===== src/rtl/frogger_pkg.sv =====
// Shared types and defaults for the frogger round/score blocks.
// Optional build macro used by round_ctrl: ROUND_CTRL_PAUSE_EN (adds a pause input).
package frogger_pkg;

  typedef enum logic [2:0] {
    IDLE,
    PLAY,
    ALL_HOME,
    LEVEL_UP,
    GAME_OVER
  } round_state_t;

  localparam int ROUND_SECS_DEF = 60;
  localparam int NUM_HOMES_DEF  = 5;
  localparam int MAX_LEVEL_DEF  = 15;

  // Saturating level increment.
  function automatic logic [3:0] lvl_inc(input logic [3:0] l, input int max_lvl);
    return (int'(l) >= max_lvl) ? 4'(max_lvl) : l + 4'd1;
  endfunction

endpackage


===== src/rtl/round_ctrl_if.sv =====
// Event/status bundle between the frog logic (master) and round_ctrl (slave).
// With ROUND_CTRL_PAUSE_EN defined the bundle also carries a pause input.
interface round_ctrl_if import frogger_pkg::*; #(
  parameter int NUM_HOMES = NUM_HOMES_DEF
) ();
`ifdef ROUND_CTRL_PAUSE_EN
  logic                 pause;
`endif
  logic                 start;
  logic                 frogDied;
  logic                 frogHome;
  logic [2:0]           homeIdx;
  logic [5:0]           tim;
  logic [3:0]           level;
  logic [1:0]           lives;
  logic [NUM_HOMES-1:0] homesFilled;
  logic                 respawn;
  logic                 allHome;
  logic                 gameOver;

  modport master (
`ifdef ROUND_CTRL_PAUSE_EN
    output pause,
`endif
    output start, frogDied, frogHome, homeIdx,
    input  tim, level, lives, homesFilled, respawn, allHome, gameOver
  );

  modport slave (
`ifdef ROUND_CTRL_PAUSE_EN
    input  pause,
`endif
    input  start, frogDied, frogHome, homeIdx,
    output tim, level, lives, homesFilled, respawn, allHome, gameOver
  );
endinterface


===== src/rtl/sec_tick.sv =====
// One-cycle tick every CLK_HZ enabled cycles; clr restarts the count.
module sec_tick #(
  parameter int CLK_HZ = 50000000
) (
  input  logic clk,
  input  logic Reset_n,
  input  logic clr,
  input  logic en,
  output logic tick
);
  localparam int W = (CLK_HZ > 1) ? $clog2(CLK_HZ) : 1;

  logic [W-1:0] cnt;

  assign tick = en && (cnt == W'(CLK_HZ - 1));

  // Free-running divider; holds while disabled, wraps on tick.
  always_ff @(posedge clk or negedge Reset_n) begin
    if (!Reset_n)  cnt <= '0;
    else if (clr)  cnt <= '0;
    else if (en)   cnt <= tick ? '0 : cnt + W'(1);
  end
endmodule


===== src/rtl/round_ctrl.sv =====
// Game-round controller: per-life countdown, lives, homes and level for the
// score block. Build macro ROUND_CTRL_PAUSE_EN adds a pause input that freezes
// the countdown and ignores frog events while in PLAY.
module round_ctrl import frogger_pkg::*; #(
  parameter int CLK_HZ      = 50000000,
  parameter int ROUND_SECS  = ROUND_SECS_DEF,
  parameter int NUM_HOMES   = NUM_HOMES_DEF,
  parameter int START_LIVES = 3,
  parameter int MAX_LEVEL   = MAX_LEVEL_DEF
) (
  input  logic         clk,
  input  logic         Reset_n,
  round_ctrl_if.slave  bus
);
  round_state_t         state;
  logic [5:0]           tim_q;
  logic [3:0]           level_q;
  logic [1:0]           lives_q;
  logic [NUM_HOMES-1:0] homes_q, homes_nxt;
  logic                 respawn_q, allhome_q, gameover_q;

  logic       paused, tick, div_clr, div_en;
  logic       start_ok, died, home_ev, slot_bad, home_ok, tmo, death;
  logic [7:0] filled_pad;

`ifdef ROUND_CTRL_PAUSE_EN
  assign paused = bus.pause;
`else
  assign paused = 1'b0;
`endif

  // Event decode in PLAY: died beats home beats tick; any event discards the tick.
  always_comb begin
    start_ok   = bus.start && (state == IDLE || state == GAME_OVER);
    filled_pad = 8'(homes_q);
    died       = (state == PLAY) && !paused && bus.frogDied;
    home_ev    = (state == PLAY) && !paused && bus.frogHome && !bus.frogDied;
    slot_bad   = (int'(bus.homeIdx) >= NUM_HOMES) || filled_pad[bus.homeIdx];
    home_ok    = home_ev && !slot_bad;
    tmo        = tick && (tim_q == 6'd0) && !bus.frogDied && !bus.frogHome;
    death      = died || (home_ev && slot_bad) || tmo;
    homes_nxt  = homes_q;
    for (int i = 0; i < NUM_HOMES; i++)
      if (bus.homeIdx == 3'(i)) homes_nxt[i] = 1'b1;
    div_en     = (state == PLAY) && !paused;
    div_clr    = start_ok || death || home_ok || state == ALL_HOME || state == LEVEL_UP;
  end

  sec_tick #(.CLK_HZ(CLK_HZ)) u_tick (
    .clk     (clk),
    .Reset_n (Reset_n),
    .clr     (div_clr),
    .en      (div_en),
    .tick    (tick)
  );

  // Round FSM with registered status outputs.
  always_ff @(posedge clk or negedge Reset_n) begin
    if (!Reset_n) begin
      state      <= IDLE;
      tim_q      <= 6'(ROUND_SECS);
      level_q    <= 4'd0;
      lives_q    <= 2'(START_LIVES);
      homes_q    <= '0;
      respawn_q  <= 1'b0;
      allhome_q  <= 1'b0;
      gameover_q <= 1'b0;
    end else begin
      respawn_q <= 1'b0;
      allhome_q <= 1'b0;
      case (state)
        IDLE, GAME_OVER: if (start_ok) begin
          state      <= PLAY;
          level_q    <= 4'd1;
          tim_q      <= 6'(ROUND_SECS);
          lives_q    <= 2'(START_LIVES);
          homes_q    <= '0;
          respawn_q  <= 1'b1;
          gameover_q <= 1'b0;
        end
        PLAY: begin
          if (death) begin
            if (lives_q == 2'd1) begin
              lives_q    <= 2'd0;
              state      <= GAME_OVER;
              gameover_q <= 1'b1;
            end else begin
              lives_q   <= lives_q - 2'd1;
              tim_q     <= 6'(ROUND_SECS);
              respawn_q <= 1'b1;
            end
          end else if (home_ok) begin
            homes_q <= homes_nxt;
            if (&homes_nxt) begin
              // Leave tim alone so the score block sees the remaining time.
              state     <= ALL_HOME;
              allhome_q <= 1'b1;
            end else begin
              tim_q     <= 6'(ROUND_SECS);
              respawn_q <= 1'b1;
            end
          end else if (tick) begin
            tim_q <= tim_q - 6'd1;
          end
        end
        ALL_HOME: begin
          state     <= LEVEL_UP;
          level_q   <= lvl_inc(level_q, MAX_LEVEL);
          homes_q   <= '0;
          tim_q     <= 6'(ROUND_SECS);
          respawn_q <= 1'b1;
        end
        LEVEL_UP: state <= PLAY;
        default:  state <= IDLE;
      endcase
    end
  end

  assign bus.tim         = tim_q;
  assign bus.level       = level_q;
  assign bus.lives       = lives_q;
  assign bus.homesFilled = homes_q;
  assign bus.respawn     = respawn_q;
  assign bus.allHome     = allhome_q;
  assign bus.gameOver    = gameover_q;
endmodule


===== src/flat_wrapper.sv =====
// flat-port wrapper written by rule: the top's interface ports become plain ports
module round_ctrl_flat import frogger_pkg::*;
#(
  parameter int CLK_HZ      = 50000000,
  parameter int ROUND_SECS  = ROUND_SECS_DEF,
  parameter int NUM_HOMES   = NUM_HOMES_DEF,
  parameter int START_LIVES = 3,
  parameter int MAX_LEVEL   = MAX_LEVEL_DEF
)
  (clk, Reset_n, bus_start, bus_frogDied, bus_frogHome, bus_homeIdx, bus_tim, bus_level, bus_lives, bus_homesFilled, bus_respawn, bus_allHome, bus_gameOver);
  round_ctrl_if #(.NUM_HOMES(NUM_HOMES)) bus_i ();
  input  logic clk;
  input  logic Reset_n;
  input wire logic [$bits(bus_i.start)-1:0] bus_start;
  input wire logic [$bits(bus_i.frogDied)-1:0] bus_frogDied;
  input wire logic [$bits(bus_i.frogHome)-1:0] bus_frogHome;
  input wire logic [$bits(bus_i.homeIdx)-1:0] bus_homeIdx;
  output wire logic [$bits(bus_i.tim)-1:0] bus_tim;
  output wire logic [$bits(bus_i.level)-1:0] bus_level;
  output wire logic [$bits(bus_i.lives)-1:0] bus_lives;
  output wire logic [$bits(bus_i.homesFilled)-1:0] bus_homesFilled;
  output wire logic [$bits(bus_i.respawn)-1:0] bus_respawn;
  output wire logic [$bits(bus_i.allHome)-1:0] bus_allHome;
  output wire logic [$bits(bus_i.gameOver)-1:0] bus_gameOver;
  assign bus_i.start = bus_start;
  assign bus_i.frogDied = bus_frogDied;
  assign bus_i.frogHome = bus_frogHome;
  assign bus_i.homeIdx = bus_homeIdx;
  assign bus_tim = bus_i.tim;
  assign bus_level = bus_i.level;
  assign bus_lives = bus_i.lives;
  assign bus_homesFilled = bus_i.homesFilled;
  assign bus_respawn = bus_i.respawn;
  assign bus_allHome = bus_i.allHome;
  assign bus_gameOver = bus_i.gameOver;
  round_ctrl #(.CLK_HZ(CLK_HZ), .ROUND_SECS(ROUND_SECS), .NUM_HOMES(NUM_HOMES), .START_LIVES(START_LIVES), .MAX_LEVEL(MAX_LEVEL)) u_core (.clk(clk), .Reset_n(Reset_n), .bus(bus_i));
endmodule

===== config.mk =====
export PLATFORM = ihp-sg13g2
export DESIGN_NAME = round_ctrl_flat
export DESIGN_NICKNAME = d
export VERILOG_FILES = /design/src/rtl/frogger_pkg.sv /design/src/rtl/round_ctrl_if.sv /design/src/rtl/sec_tick.sv /design/src/rtl/round_ctrl.sv /design/src/flat_wrapper.sv
export SDC_FILE = /design/constraint.sdc
export NUM_CORES = 1
export LEC_CHECK = 0
export BUFFER_PORTS_ARGS = -buffer_cell sg13g2_buf_2
export CAP_MARGIN = 15
export CORE_MARGIN = 20
export CORE_UTILIZATION = 35
export CTS_CLUSTER_SIZE = 6
export DETAILED_ROUTE_END_ITERATION = 12
export SKIP_CTS_REPAIR_TIMING = 1
export SLEW_MARGIN = 5
export SYNTH_ARGS = -nofsm -noshare
export SYNTH_HDL_FRONTEND = slang
export SYNTH_SLANG_ARGS = --single-unit

===== constraint.sdc =====
create_clock -name clk -period 4.3 [get_ports clk]
set_clock_uncertainty 0.15 [all_clocks]
set_input_delay 0.215 -clock clk [delete_from_list [all_inputs] [get_ports clk]]
set_output_delay 0.215 -clock clk [all_outputs]
set_load 0.02 [all_outputs]

==> results of run 1 <==
==> Yosys cell counts <==
library cell	count	area, µm²
and3_1	1	12.7
buf_1	2	14.5
nand2_2	1	10.9
inv_1	21	114
nor2b_1	3	27.2
nand3b_1	1	12.7
xor2_1	15	218
o21ai_1	12	109
mux2_1	5	90.7
a21o_1	3	38.1
or2_2	1	10.9
xnor2_1	9	131
a221oi_1	2	29.0
nor3_1	13	118
nand4_1	11	120
nor4_1	7	76.2
nand2b_2	1	14.5
and4_1	3	43.5
buf_2	1	9.07
a21oi_1	19	172
nand3_1	15	136
or2_1	3	27.2
nor2_1	47	341
nand2b_1	11	99.8
or3_1	1	12.7
nor4_2	2	43.5
a22oi_1	5	54.2
and2_1	8	72.6
dfrbpq_1	49	2400
and2_2	1	10.9
nand2_1	23	167
==> where the power goes <==
| part | switching, W | total (W) | internal (W) |
|---|---|---|---|
| sequential | 0.0000350 | 0.000721 | 0.000686 |
| clock | 0.000101 | 0.000184 | 0.0000820 |
| combinational | 0.000161 | 0.000256 | 0.0000956 |
| total | 0.000297 | 0.00116 | 0.000863 |
==> metal layers <==
metal / track usage (%) / share of wire, % / vias to the layer above
Metal4: 0 / 1.4 / 0
Metal3: 7.70 / 44 / 26
Metal2: 11.7 / 55 / 948
Metal1: - / - / 1149
Metal5: 0 / 0 / -
==> worst max-delay path, stage by stage (launching register included) <==
cell and delay, ns:
dfrbpq_1 0.22, nand4_1 0.23, nor4_2 0.25, nand4_1 0.26, nor4_2 0.27, o21ai_1 0.19, and2_2 0.16, o21ai_1 0.09
==> final timing paths <==
path	endpoint	slack, ns	cells after the start
max	u_core.bus.tim[2]$_DFFE_PN1P_	2.36	7
max reg2reg	u_core.bus.tim[2]$_DFFE_PN1P_	2.36	7
min reg2reg	u_core.bus.level[0]$_DFFE_PN0P_	0.17	2
min in group clk	u_core.bus.homesFilled[1]$_DFFE_PN0P_	0.06	3
max in group asynchronous	u_core.u_tick.cnt[24]$_DFFE_PN0P_	3.20	4
min	u_core.bus.homesFilled[1]$_DFFE_PN0P_	0.03	1
==> state kept, by name, summed over array words and instances (netlist names) <==
signal,flops
u_core.bus.lives,2
u_core.u_tick.cnt,26
u_core.bus.gameOver,1
u_core.bus.homesFilled,5
u_core.bus.allHome,1
u_core.bus.respawn,1
u_core.state,3
u_core.bus.level,4
u_core.bus.tim,6
==> through the flow <==
step                power [W]  std cells  instance area (µm²)  worst slack (ns)  utilization [%]
finish                0.00116        345                 5190              2.36             39.4
global route          0.00122        345                 5190              2.17             39.4
CTS                   0.00117        345                 5190              2.37             39.4
detailed placement   0.000988        329                 5020              2.39             38.1
global placement     0.000983        329                 5020              2.52             38.1
floorplan            0.000901        296                 4740              2.72                -
==> kinds of logic (layout without fill, tap and decap cells) <==
family | Yosys count | after routing
simple gates | 153 | 153
buf+inv | 24 | 73
mux | 5 | 5
compound gates | 41 | 41
xor+xnor | 24 | 24
flops | 49 | 49
==> final cells by class <==
type                    count  area share (%)
flip-flops and latches     49            46.2
multi-input cells         223            42.3
repair buffers             36            5.97
clock buffers               9            2.52
inverters                  21            2.20
clock inverters             7           0.734
==> metrics.md, run 1 <==
| Metric | Value |
|---|---|
| Status | `finished clean` |
| CTS root buffer | `buf_4` |
| Clk sinks | `49` |
| Syn Inst Count | `a little under 300` |
| R2R Path Start | `u_core.u_tick.cnt[3]$_DFFE_PN0P_` |
| Element type at the critical path end | `register` |
| FILL cells | `840` |
| Setup_tns | `0 ns` |
| Core area | `13200 µm²` |
| WL final | `8020 µm` |
| Die width | `about 160 µm` |
| Final hold viol count | `0` |
| Vias in the first global route | `roughly 2200` |
| Commonest non-fill, non-tap cell in the layout | `dfrbpq_1` |
| Critical Path AT | `1.90 ns` |
| Synth unique cells | `31` |
| Placer Congestion | `0.502` |
| Min Hold Slack | `about 0.033 ns` |
| Initial antenna violation count | `0` |
| CTS clk-pin slew, worst paths | `roughly 0.050 ns` |
| Initial Utilization | `a little over a third` |
| Area of the multi-input gates | `2200 µm²` |
| Total GRT Usage | `4.73%` |
| H-Tree Depth | `3` |
| Fin crit share | `around 45%` |
| Synthesized area | `approximately 4700 µm²` |
| WP data required | `4.26 ns` |
| Relative slew slack | `a little over four fifths` |
| FF/Latch Area | `between 2000 and 2500 µm²` |
| Io pins | `28` |
| Sequential share of the synthesized area | `between 50% and 60%` |
| Crit-path max FO | `6` |
| Die Y | `approximately 160 µm` |
| Area Growth Syn to Fin | `9.61%` |
| XOR/XNOR share of the synthesized area | `about 7.4%` |
| Grt total ovfl | `0` |
| Simple-gate share of the synthesized area | `between 20% and 30%` |
| Pre-antenna DRT Iters | `4` |
| Endpoints failing setup | `0` |
| Post-synthesis compound-gate area fraction | `~8.5%` |
| Slew @ Worst Pin | `a little over 0.4 ns` |
| Power density over cell area | `223 nW/µm²` |
| Minimum clock period | `just under 2 ns` |
| Worst Setup SP | `u_core.u_tick.cnt[3]$_DFFE_PN0P_` |
| Longest Clk Path Bufs | `2` |
| Syn_area_per_cell | `around 16 µm²` |
| WL Metal4 | `114 µm` |
| Max-fanout violation count | `0` |
| First-iteration detailed-routing DRC count | `between 100 and 150` |
| Number of port buffers | `27` |
| Share of cells above drive strength 1 | `between 10% and 20%` |
| Hpwl dp | `6070 µm` |
| Most frequent cells in the layout | `dfrbpq_1 (49), nor2_1 (47), inv_1 (28)` |
| Maximum vdd drop | `around 2400 µV` |
| Clock latency on the worst-skew pair | `around 0.24 ns` |
| Cts bufs inserted | `9` |
| Full die area | `between 20000 and 25000 µm²` |
| Routed Antenna Nets | `0` |
| Tap cell count | `0` |
| Final slew viol count | `0` |
| Critical path launch point type | `register` |
| Number of core rows | `30` |
| Largest net degree at the start of global routing | `9` |
| Post-Syn Nets | `a little over 300` |
| Max-Cap Viols | `0` |
| Achievable Freq | `approximately 520 MHz` |
| RSZ-0062 raised after global routing | `false` |
| Leakage power | `516 nW` |
| DR WL/cell | `23.2 µm` |
| Number of antenna diodes | `0` |
| CTS tree | `built` |
| Via count | `2123` |
| Vias per cell | `a little over 6` |
| Metal3 WL post-DR | `approximately 3500 µm` |
| Nets | `348` |
| First-pass GRT wire length | `12900 µm` |
| Synthesis-stage register bit count | `just under 50` |
| Largest family of logic cells by synthesized area | `simple AND/OR/NAND/NOR gates` |
| Mux contribution to synthesized area | `under 10%` |
| Hold Crit Class | `in2async` |
| Crit Path Class | `reg2reg` |
| Metal2 wire length | `around 4400 µm` |
| Drc violations | `0` |
| YS warnings | `1` |
(Power assumes the default switching activity.)
==> run 2: changes to the inputs <==
--- a/config.mk
+++ b/config.mk
@@ -5,6 +5,7 @@
 export SDC_FILE = /design/constraint.sdc
 export NUM_CORES = 1
 export LEC_CHECK = 0
+export ABC_AREA = 1
 export BUFFER_PORTS_ARGS = -buffer_cell sg13g2_buf_2
 export CAP_MARGIN = 15
 export CORE_MARGIN = 20
==> constraint.sdc (replaced) <==
create_clock -name clk -period 1.6 [get_ports clk]
set_clock_uncertainty 0.15 [all_clocks]
set_input_delay 0.08 -clock clk [delete_from_list [all_inputs] [get_ports clk]]
set_output_delay 0.08 -clock clk [all_outputs]
set_load 0.02 [all_outputs]
==> metrics.md, run 2 <==
| Metric | Value |
|---|---|
| Minimum clock period | `1.63 ns (was 1.94 ns)` |
| Worst setup margin | `-0.0287 ns (was 2.36 ns)` |
| Post-synth top area share | `48.8% (was 50.7%)` |
| Worst-path cell chain | `nand2_2 > nor2_2 > nand2_2 > nor2_2 > nand2_2 > nor3_2 > nand3_1 > nor2b_2 > nand3_1 > nor2b_2 > nor2_2 > nor2_2 (was nand4_1 > nor4_2 > nand4_1 > nor4_2 > o21ai_1 > and2_2 > o21ai_1)` |
| Post-layout util | `45.8% (was 39.4%)` |
| Number of port buffers | `27 (unchanged)` |
| WL final | `9290 µm (was 8020 µm)` |
| Number of core rows | `30 (unchanged)` |
| Leakage power | `474 nW (was 516 nW)` |
| Most frequent cells in the layout | `buf_1 (63), inv_1 (55), nand2_1 (46) (was dfrbpq_1 (49), nor2_1 (47), inv_1 (28))` |
| Hold Crit Class | `in2reg (was in2async)` |
| Syn Inst Count | `355 (was 296)` |
| Placer Congestion | `0.505 (was 0.502)` |
| CTS root buffer | `buf_4 (unchanged)` |
| Power density over cell area | `688 nW/µm² (was 223 nW/µm²)` |
| Largest net degree at the start of global routing | `9 (unchanged)` |
| Final hold viol count | `0 (unchanged)` |
| CTS tree | `built (unchanged)` |
| Via count | `2569 (was 2123)` |
| Synthesis-stage register bit count | `49 (unchanged)` |
| Hpwl dp | `7140 µm (was 6070 µm)` |
| Commonest non-fill, non-tap cell in the layout | `buf_1 (was dfrbpq_1)` |
| Number of antenna diodes | `0 (unchanged)` |
| Clock latency on the worst-skew pair | `0.24 ns (about the same)` |
| GR Layer Usage Metal3 | `7.91% (was 7.70%)` |
| CTS clk-pin slew, worst paths | `0.05 ns (about the same)` |
| GR peak layer | `Metal2 (unchanged)` |
| Critical Path AT | `1.60 ns (was 1.90 ns)` |
| Core area | `13400 µm² (was 13200 µm²)` |
| P_sw | `0.00135 W (was 0.000297 W)` |
| YS warnings | `1 (unchanged)` |
| Status | `finished with violations (was finished clean)` |
| Metal4 Use GR | `0% (unchanged)` |
| Die Y | `159 µm (was 156 µm)` |
| DR WL/cell | `19.5 µm (was 23.2 µm)` |
| Number of flip-flops in the largest register | `26 (unchanged)` |
| Vias per cell | `5.40 (was 6.15)` |
| Pre-antenna DRT Iters | `4 (unchanged)` |
| Largest register by flop count | `u_core.u_tick.cnt (unchanged)` |
| Critical path launch point type | `register (unchanged)` |
| Initial antenna violation count | `0 (unchanged)` |
| Endpoints failing setup | `1 (was 0)` |
| Setup_tns | `-0.0287 ns (was 0 ns)` |
| First-pass GRT wire length | `14600 µm (was 12900 µm)` |
| Max-fanout violation count | `0 (unchanged)` |
| List of most frequent post-synthesis cells | `nand2_1 (61), inv_1 (50), dfrbpq_1 (49) (was dfrbpq_1 (49), nor2_1 (47), nand2_1 (23))` |
| Slew @ Worst Pin | `0.235 ns (was 0.409 ns)` |
| Failing checks | `setup timing` |
| Final slew viol count | `0 (unchanged)` |
| Element type at the critical path end | `register (unchanged)` |
| Synth unique cells | `28 (was 31)` |
| Crit Path Class | `reg2reg (unchanged)` |
| Io pins | `28 (unchanged)` |
| Cts bufs inserted | `9 (unchanged)` |
| Crit-path max FO | `5 (was 6)` |
| Relative slew slack | `90.6% (was 83.7%)` |
| Drc violations | `0 (unchanged)` |
| Slowest stage cell, crit path | `dfrbpq_1 (was nor4_2)` |
| Post-route cell area | `6140 µm² (was 5190 µm²)` |
| Clock power frac | `11.9% (was 15.8%)` |
| Max incr delay on CP | `0.20 ns (was 0.27 ns)` |
| Die width | `159 µm (was 156 µm)` |
| Crit path top cell by count | `nor2_2` |
| WP data required | `1.57 ns (was 4.26 ns)` |
| Share of cells above drive strength 1 | `24.2% (was 12.2%)` |
| Min Hold Slack | `0.0124 ns (was 0.0329 ns)` |
| Clk sinks | `49 (unchanged)` |
| Routed Antenna Nets | `0 (unchanged)` |
| DP Area | `5530 µm² (was 5020 µm²)` |
| Vias in the first global route | `2594 (was 2193)` |
| H-Tree Depth | `3 (unchanged)` |
| Maximum vdd drop | `8650 µV (was 2370 µV)` |
| Post-Syn Nets | `363 (was 304)` |
| Sequential share of the synthesized area | `48.8% (was 50.7%)` |
| Nets | `479 (was 348)` |
| Synthesized area | `4920 µm² (was 4740 µm²)` |
| GR Util Metal2 | `12.1% (was 11.7%)` |
| Combinational fraction of design power | `39.4% (was 22.1%)` |
| Longest Clk Path Bufs | `2 (unchanged)` |
| Total GRT Usage | `4.89% (was 4.73%)` |
| Main flop type after synthesis | `dfrbpq_1 (unchanged)` |
| Fin crit share | `102% (was 45.0%)` |
| Area Growth Syn to Fin | `24.7% (was 9.61%)` |
| Syn_area_per_cell | `13.9 µm² (was 16.0 µm²)` |
| Achievable Freq | `614 MHz (was 517 MHz)` |
| Sw Ratio | `32.0% (was 25.6%)` |
| First-iteration detailed-routing DRC count | `109 (was 110)` |
| Tap cell count | `0 (unchanged)` |
| RSZ-0062 raised after global routing | `true (was false)` |
| Max-Cap Viols | `0 (unchanged)` |
| Most numerous cell in the Yosys netlist | `nand2_1 (was dfrbpq_1)` |
| Area leader, netlist | `dfrbpq_1 (unchanged)` |
| Seq pwr share | `48.7% (was 62.1%)` |
| P_int | `0.00287 W (was 0.000863 W)` |
| Full die area | `25200 µm² (was 24400 µm²)` |
| Initial Utilization | `36.8% (was 36.0%)` |
| Grt total ovfl | `0 (unchanged)` |
| Synth area leaders | `dfrbpq_1 (49%), nand2_1 (9.0%), nor2_1 (7.1%) (was dfrbpq_1 (51%), nor2_1 (7.2%), xor2_1 (4.6%))` |
==> run 2: cell count changes after synthesis, sizes merged, moves of 5 or more <==
cell	change
xor2	-15
and2	-9
mux2	-5
nor4	-8
nor2	+8
a21oi	+10
nand2	+43
xnor2	-5
inv	+33
nor3	+9
nand3	+9
==> run 2: power by group through the flow <==
stage | clock [W] | sequential, W | combinational, W
after global placement | 0 | 0.00207 | 0.00136
after CTS | 0.000517 | 0.00205 | 0.00138
after detailed placement | 0 | 0.00208 | 0.00137
after global routing | 0.000563 | 0.00207 | 0.00184
after floorplan | 0 | 0.00216 | 0.000793
final | 0.000504 | 0.00205 | 0.00166
==> run 2: through the flow <==
step / total power (W) / setup slack, ns / cells
global placement: 0.00344 / -0.0205 / 434
floorplan: 0.00295 / 0.0773 / 355
CTS: 0.00395 / -0.0564 / 450
global route: 0.00447 / -0.146 / 476
detailed placement: 0.00345 / -0.111 / 434
finish: 0.00422 / -0.0287 / 476
==> run 2: kinds of logic after synthesis <==
kind of cell,count (synthesis),synth area share (%)
AND/OR/NAND/NOR,195,33.5
flip-flops,49,48.8
buffers and inverters,58,7.22
XOR/XNOR,4,1.18
AO/OA/AOI/OAI,49,9.32
==> run 2: cell type report <==
type                       instances  area [µm²]
fill                             841        7250
sequential                        49        2410
multi-input combinational        248        2320
timing repair buffer             109         931
inverter                          54         312
clock buffer                       9         131
clock inverter                     7        38.1
==> run 2: final timing paths <==
kind	startpoint	end	slack, ns	cells past startpoint
hold / removal	bus_homeIdx[0]	u_core.bus.homesFilled[3]$_DFFE_PN0P_	0.01	5
setup reg to reg	u_core.u_tick.cnt[0]$_DFFE_PN0P_	u_core.u_tick.cnt[22]$_DFFE_PN0P_	-0.03	12
max in group asynchronous	Reset_n	u_core.bus.allHome$_DFF_PN0_	0.53	4
hold reg to reg	u_core.u_tick.cnt[6]$_DFFE_PN0P_	u_core.u_tick.cnt[6]$_DFFE_PN0P_	0.15	2
min in group asynchronous	Reset_n	u_core.u_tick.cnt[22]$_DFFE_PN0P_	0.25	2
setup / recovery	u_core.u_tick.cnt[0]$_DFFE_PN0P_	u_core.u_tick.cnt[22]$_DFFE_PN0P_	-0.03	12
==> run 2: metal layers <==
metal / vias up / wire, µm
Metal4: 2 / 182
Metal5: - / 13
Metal1: 1422 / -
Metal2: 1106 / 5060
Metal3: 39 / 4030
==> run 2: worst max-delay path: cells and delay by family (launching register included) <==
family / cells / cell delay (ns)
flops: 1 / 0.20
simple gates: 12 / 1.17
==> run 3: changes to the inputs <==
--- a/config.mk
+++ b/config.mk
@@ -5,7 +5,6 @@
 export SDC_FILE = /design/constraint.sdc
 export NUM_CORES = 1
 export LEC_CHECK = 0
-export ABC_AREA = 1
 export BUFFER_PORTS_ARGS = -buffer_cell sg13g2_buf_2
 export CAP_MARGIN = 15
 export CORE_MARGIN = 20
==> metrics.md, run 3 (synthesis results as in run 1) <==
| Metric | Value |
|---|---|
| Max-fanout violation count | `0 (unchanged)` |
| Status | `finished with violations (unchanged)` |
| Crit path capture | `u_core.u_tick.cnt[5]$_DFFE_PN0P_ (was u_core.u_tick.cnt[22]$_DFFE_PN0P_)` |
| Routed Antenna Nets | `0 (unchanged)` |
| Failing checks | `setup timing (unchanged)` |
| WP data required | `1.57 ns (about the same)` |
| Reg2reg end | `u_core.u_tick.cnt[5]$_DFFE_PN0P_ (was u_core.u_tick.cnt[22]$_DFFE_PN0P_)` |
| Metal3 WL post-DR | `3690 µm (was 4030 µm)` |
| Seq pwr share | `58.2% (was 48.7%)` |
| Io pins | `28 (unchanged)` |
| Commonest non-fill, non-tap cell in the layout | `buf_1 (unchanged)` |
| Pre-antenna DRT Iters | `4 (unchanged)` |
| Final hold viol count | `0 (unchanged)` |
| Number of port buffers | `27 (unchanged)` |
| WL final | `8810 µm (was 9290 µm)` |
| CTS root buffer | `buf_4 (unchanged)` |
| Tot Pwr | `0.00330 W (was 0.00422 W)` |
| Nets | `411 (was 479)` |
| WL Metal4 | `150 µm (was 182 µm)` |
| Crit Path Class | `reg2reg (unchanged)` |
| First-pass GRT wire length | `14100 µm (was 14600 µm)` |
| Die Y | `156 µm (was 159 µm)` |
| Relative slew slack | `86.1% (was 90.6%)` |
| Fin crit share | `102% (about the same)` |
| Maximum vdd drop | `16200 µV (was 8650 µV)` |
| Die width | `156 µm (was 159 µm)` |
| Worst R2R Setup Slack | `-0.03 ns (about the same)` |
| Worst setup margin | `-0.0285 ns (was -0.0287 ns)` |
| Achievable Freq | `614 MHz (about the same)` |
| Number of antenna diodes | `0 (unchanged)` |
| Area Growth Syn to Fin | `22.7% (was 24.7%)` |
| Cts bufs inserted | `9 (unchanged)` |
| Critical path launch point type | `register (unchanged)` |
| Sw Ratio | `26.3% (was 32.0%)` |
| Core area | `13200 µm² (was 13400 µm²)` |
| Drc violations | `0 (unchanged)` |
| Vias per cell | `5.76 (was 5.40)` |
| Worst Setup SP | `u_core.u_tick.cnt[15]$_DFFE_PN0P_ (was u_core.u_tick.cnt[0]$_DFFE_PN0P_)` |
| Max-Cap Viols | `0 (unchanged)` |
| Endpoints failing setup | `16 (was 1)` |
| Largest net degree at the start of global routing | `9 (unchanged)` |
| Largest register by flop count | `u_core.u_tick.cnt (unchanged)` |
| Vias in the first global route | `2411 (was 2594)` |
| Initial antenna violation count | `0 (unchanged)` |
| First-iteration detailed-routing DRC count | `135 (was 109)` |
| Setup_tns | `-0.276 ns (was -0.0287 ns)` |
| CTS tree | `built (unchanged)` |
| Full die area | `24400 µm² (was 25200 µm²)` |
| Crit-path max FO | `7 (was 5)` |
| Highest metal used | `Metal4 (was Metal5)` |
| Element type at the critical path end | `register (unchanged)` |
| Minimum clock period | `1.63 ns (about the same)` |
| Share of cells above drive strength 1 | `16.2% (was 24.2%)` |
| Tap cell count | `0 (unchanged)` |
| RSZ-0062 raised after global routing | `true (unchanged)` |
| Clock power frac | `15.1% (was 11.9%)` |
| H-Tree Depth | `3 (unchanged)` |
| R2R Path Start | `u_core.u_tick.cnt[15]$_DFFE_PN0P_ (was u_core.u_tick.cnt[0]$_DFFE_PN0P_)` |
| Reg2Reg Depth | `10 (was 12)` |
| Hpwl dp | `6610 µm (was 7140 µm)` |
| P_sw | `0.000866 W (was 0.00135 W)` |
| Metal2 wire length | `4970 µm (was 5060 µm)` |
| Hold Crit Class | `in2reg (unchanged)` |
| Clk sinks | `49 (unchanged)` |
| Number of flip-flops in the largest register | `26 (unchanged)` |
| Clock latency on the worst-skew pair | `0.23 ns (was 0.24 ns)` |
| CTS clk-pin slew, worst paths | `0.05 ns (about the same)` |
| FILL cells | `813 (was 841)` |
| Combinational fraction of design power | `26.7% (was 39.4%)` |
| Leakage power | `480 nW (was 474 nW)` |
| DR WL/cell | `21.6 µm (was 19.5 µm)` |
| Power density over cell area | `567 nW/µm² (was 688 nW/µm²)` |
| Placer Congestion | `0.508 (was 0.505)` |
| Grt total ovfl | `0 (unchanged)` |
| Via count | `2350 (was 2569)` |
| Number of core rows | `30 (unchanged)` |
| Final slew viol count | `0 (unchanged)` |
| Total GRT Usage | `5.03% (was 4.89%)` |
| Most frequent cells in the layout | `buf_1 (57), dfrbpq_1 (47), nor2_1 (37) (was buf_1 (63), inv_1 (55), nand2_1 (46))` |
| Initial Utilization | `36.0% (was 36.8%)` |
| P_int | `0.00243 W (was 0.00287 W)` |
| Slew @ Worst Pin | `0.349 ns (was 0.235 ns)` |
| Longest Clk Path Bufs | `2 (unchanged)` |
| Critical Path AT | `1.60 ns (about the same)` |
==> run 3: cell types whose count changed in the layout (fill, tap and decap cells not counted), moves of 8 or more <==
cell,before,now
nand2_1,46,23
xor2_1,0,15
nand3_1,24,15
inv_1,55,28
and2_1,0,8
nand2_2,21,1
==> run 3: how the worst min path moves through the flow <==
stage                                    start                                    end  depth (start not counted)
2_1_floorplan                          Reset_n           u_core.bus.allHome$_DFF_PN0_                          0
3_3_place_gp   u_core.bus.gameOver$_DFFE_PN0P_        u_core.bus.gameOver$_DFFE_PN0P_                          2
3_5_place_dp                           Reset_n  u_core.bus.homesFilled[2]$_DFFE_PN0P_                          1
4_1_cts                                Reset_n  u_core.bus.homesFilled[2]$_DFFE_PN0P_                          1
5_1_grt                         bus_homeIdx[0]  u_core.bus.homesFilled[4]$_DFFE_PN0P_                          4
6_report                        bus_homeIdx[0]  u_core.bus.homesFilled[4]$_DFFE_PN0P_                          4
==> run 3: power groups by stage <==
stage / Clock (W) / Sequential, W / Combinational [W]
2_1_floorplan: 0 / 0.00197 / 0.000448
3_3_place_gp: 0 / 0.00194 / 0.000790
3_5_place_dp: 0 / 0.00194 / 0.000806
4_1_cts: 0.000516 / 0.00192 / 0.000810
5_1_grt: 0.000551 / 0.00193 / 0.000969
6_report: 0.000499 / 0.00192 / 0.000879
==> run 3: final cells by class <==
type                            count  area [µm²]  share of cell area (%)
Sequential cell                    49        2400                    41.3
Multi-Input combinational cell    223        2270                    39.0
Timing Repair Buffer               99         860                    14.8
Clock buffer                        9         131                    2.25
Inverter                           21         114                    1.97
Clock inverter                      7        38.1                   0.655
==> run 3: layer usage <==
metal | up-vias | GRT usage (%)
Metal5 | - | 0
Metal4 | 0 | 0.0190
Metal3 | 23 | 8.05
Metal2 | 1052 | 12.6
Metal1 | 1275 | -
==> run 3: metrics by stage <==
step	setup WS (ns)	hold slack (ns)	instance area (µm²)	instances	util (%)
6_report	-0.0285	0.00420	5820	408	44.1
5_1_grt	-0.177	0.0172	5820	408	44.1
4_1_cts	-0.0357	-0.0872	5530	389	42.0
3_5_place_dp	-0.0102	0.155	5370	373	40.7
3_3_place_gp	0.0653	0.153	5370	373	40.7
2_1_floorplan	0.0167	0.0270	4740	296	-
==> run 3: worst max-delay path, cell delays in order (launching register included) <==
cell	delay, ns
dfrbpq_1	0.19
nand4_1	0.11
buf_2	0.12
nor4_2	0.13
nand4_1	0.21
nor4_2	0.15
buf_2	0.13
buf_1	0.07
nand2b_2	0.13
buf_8	0.11
nor2_2	0.03
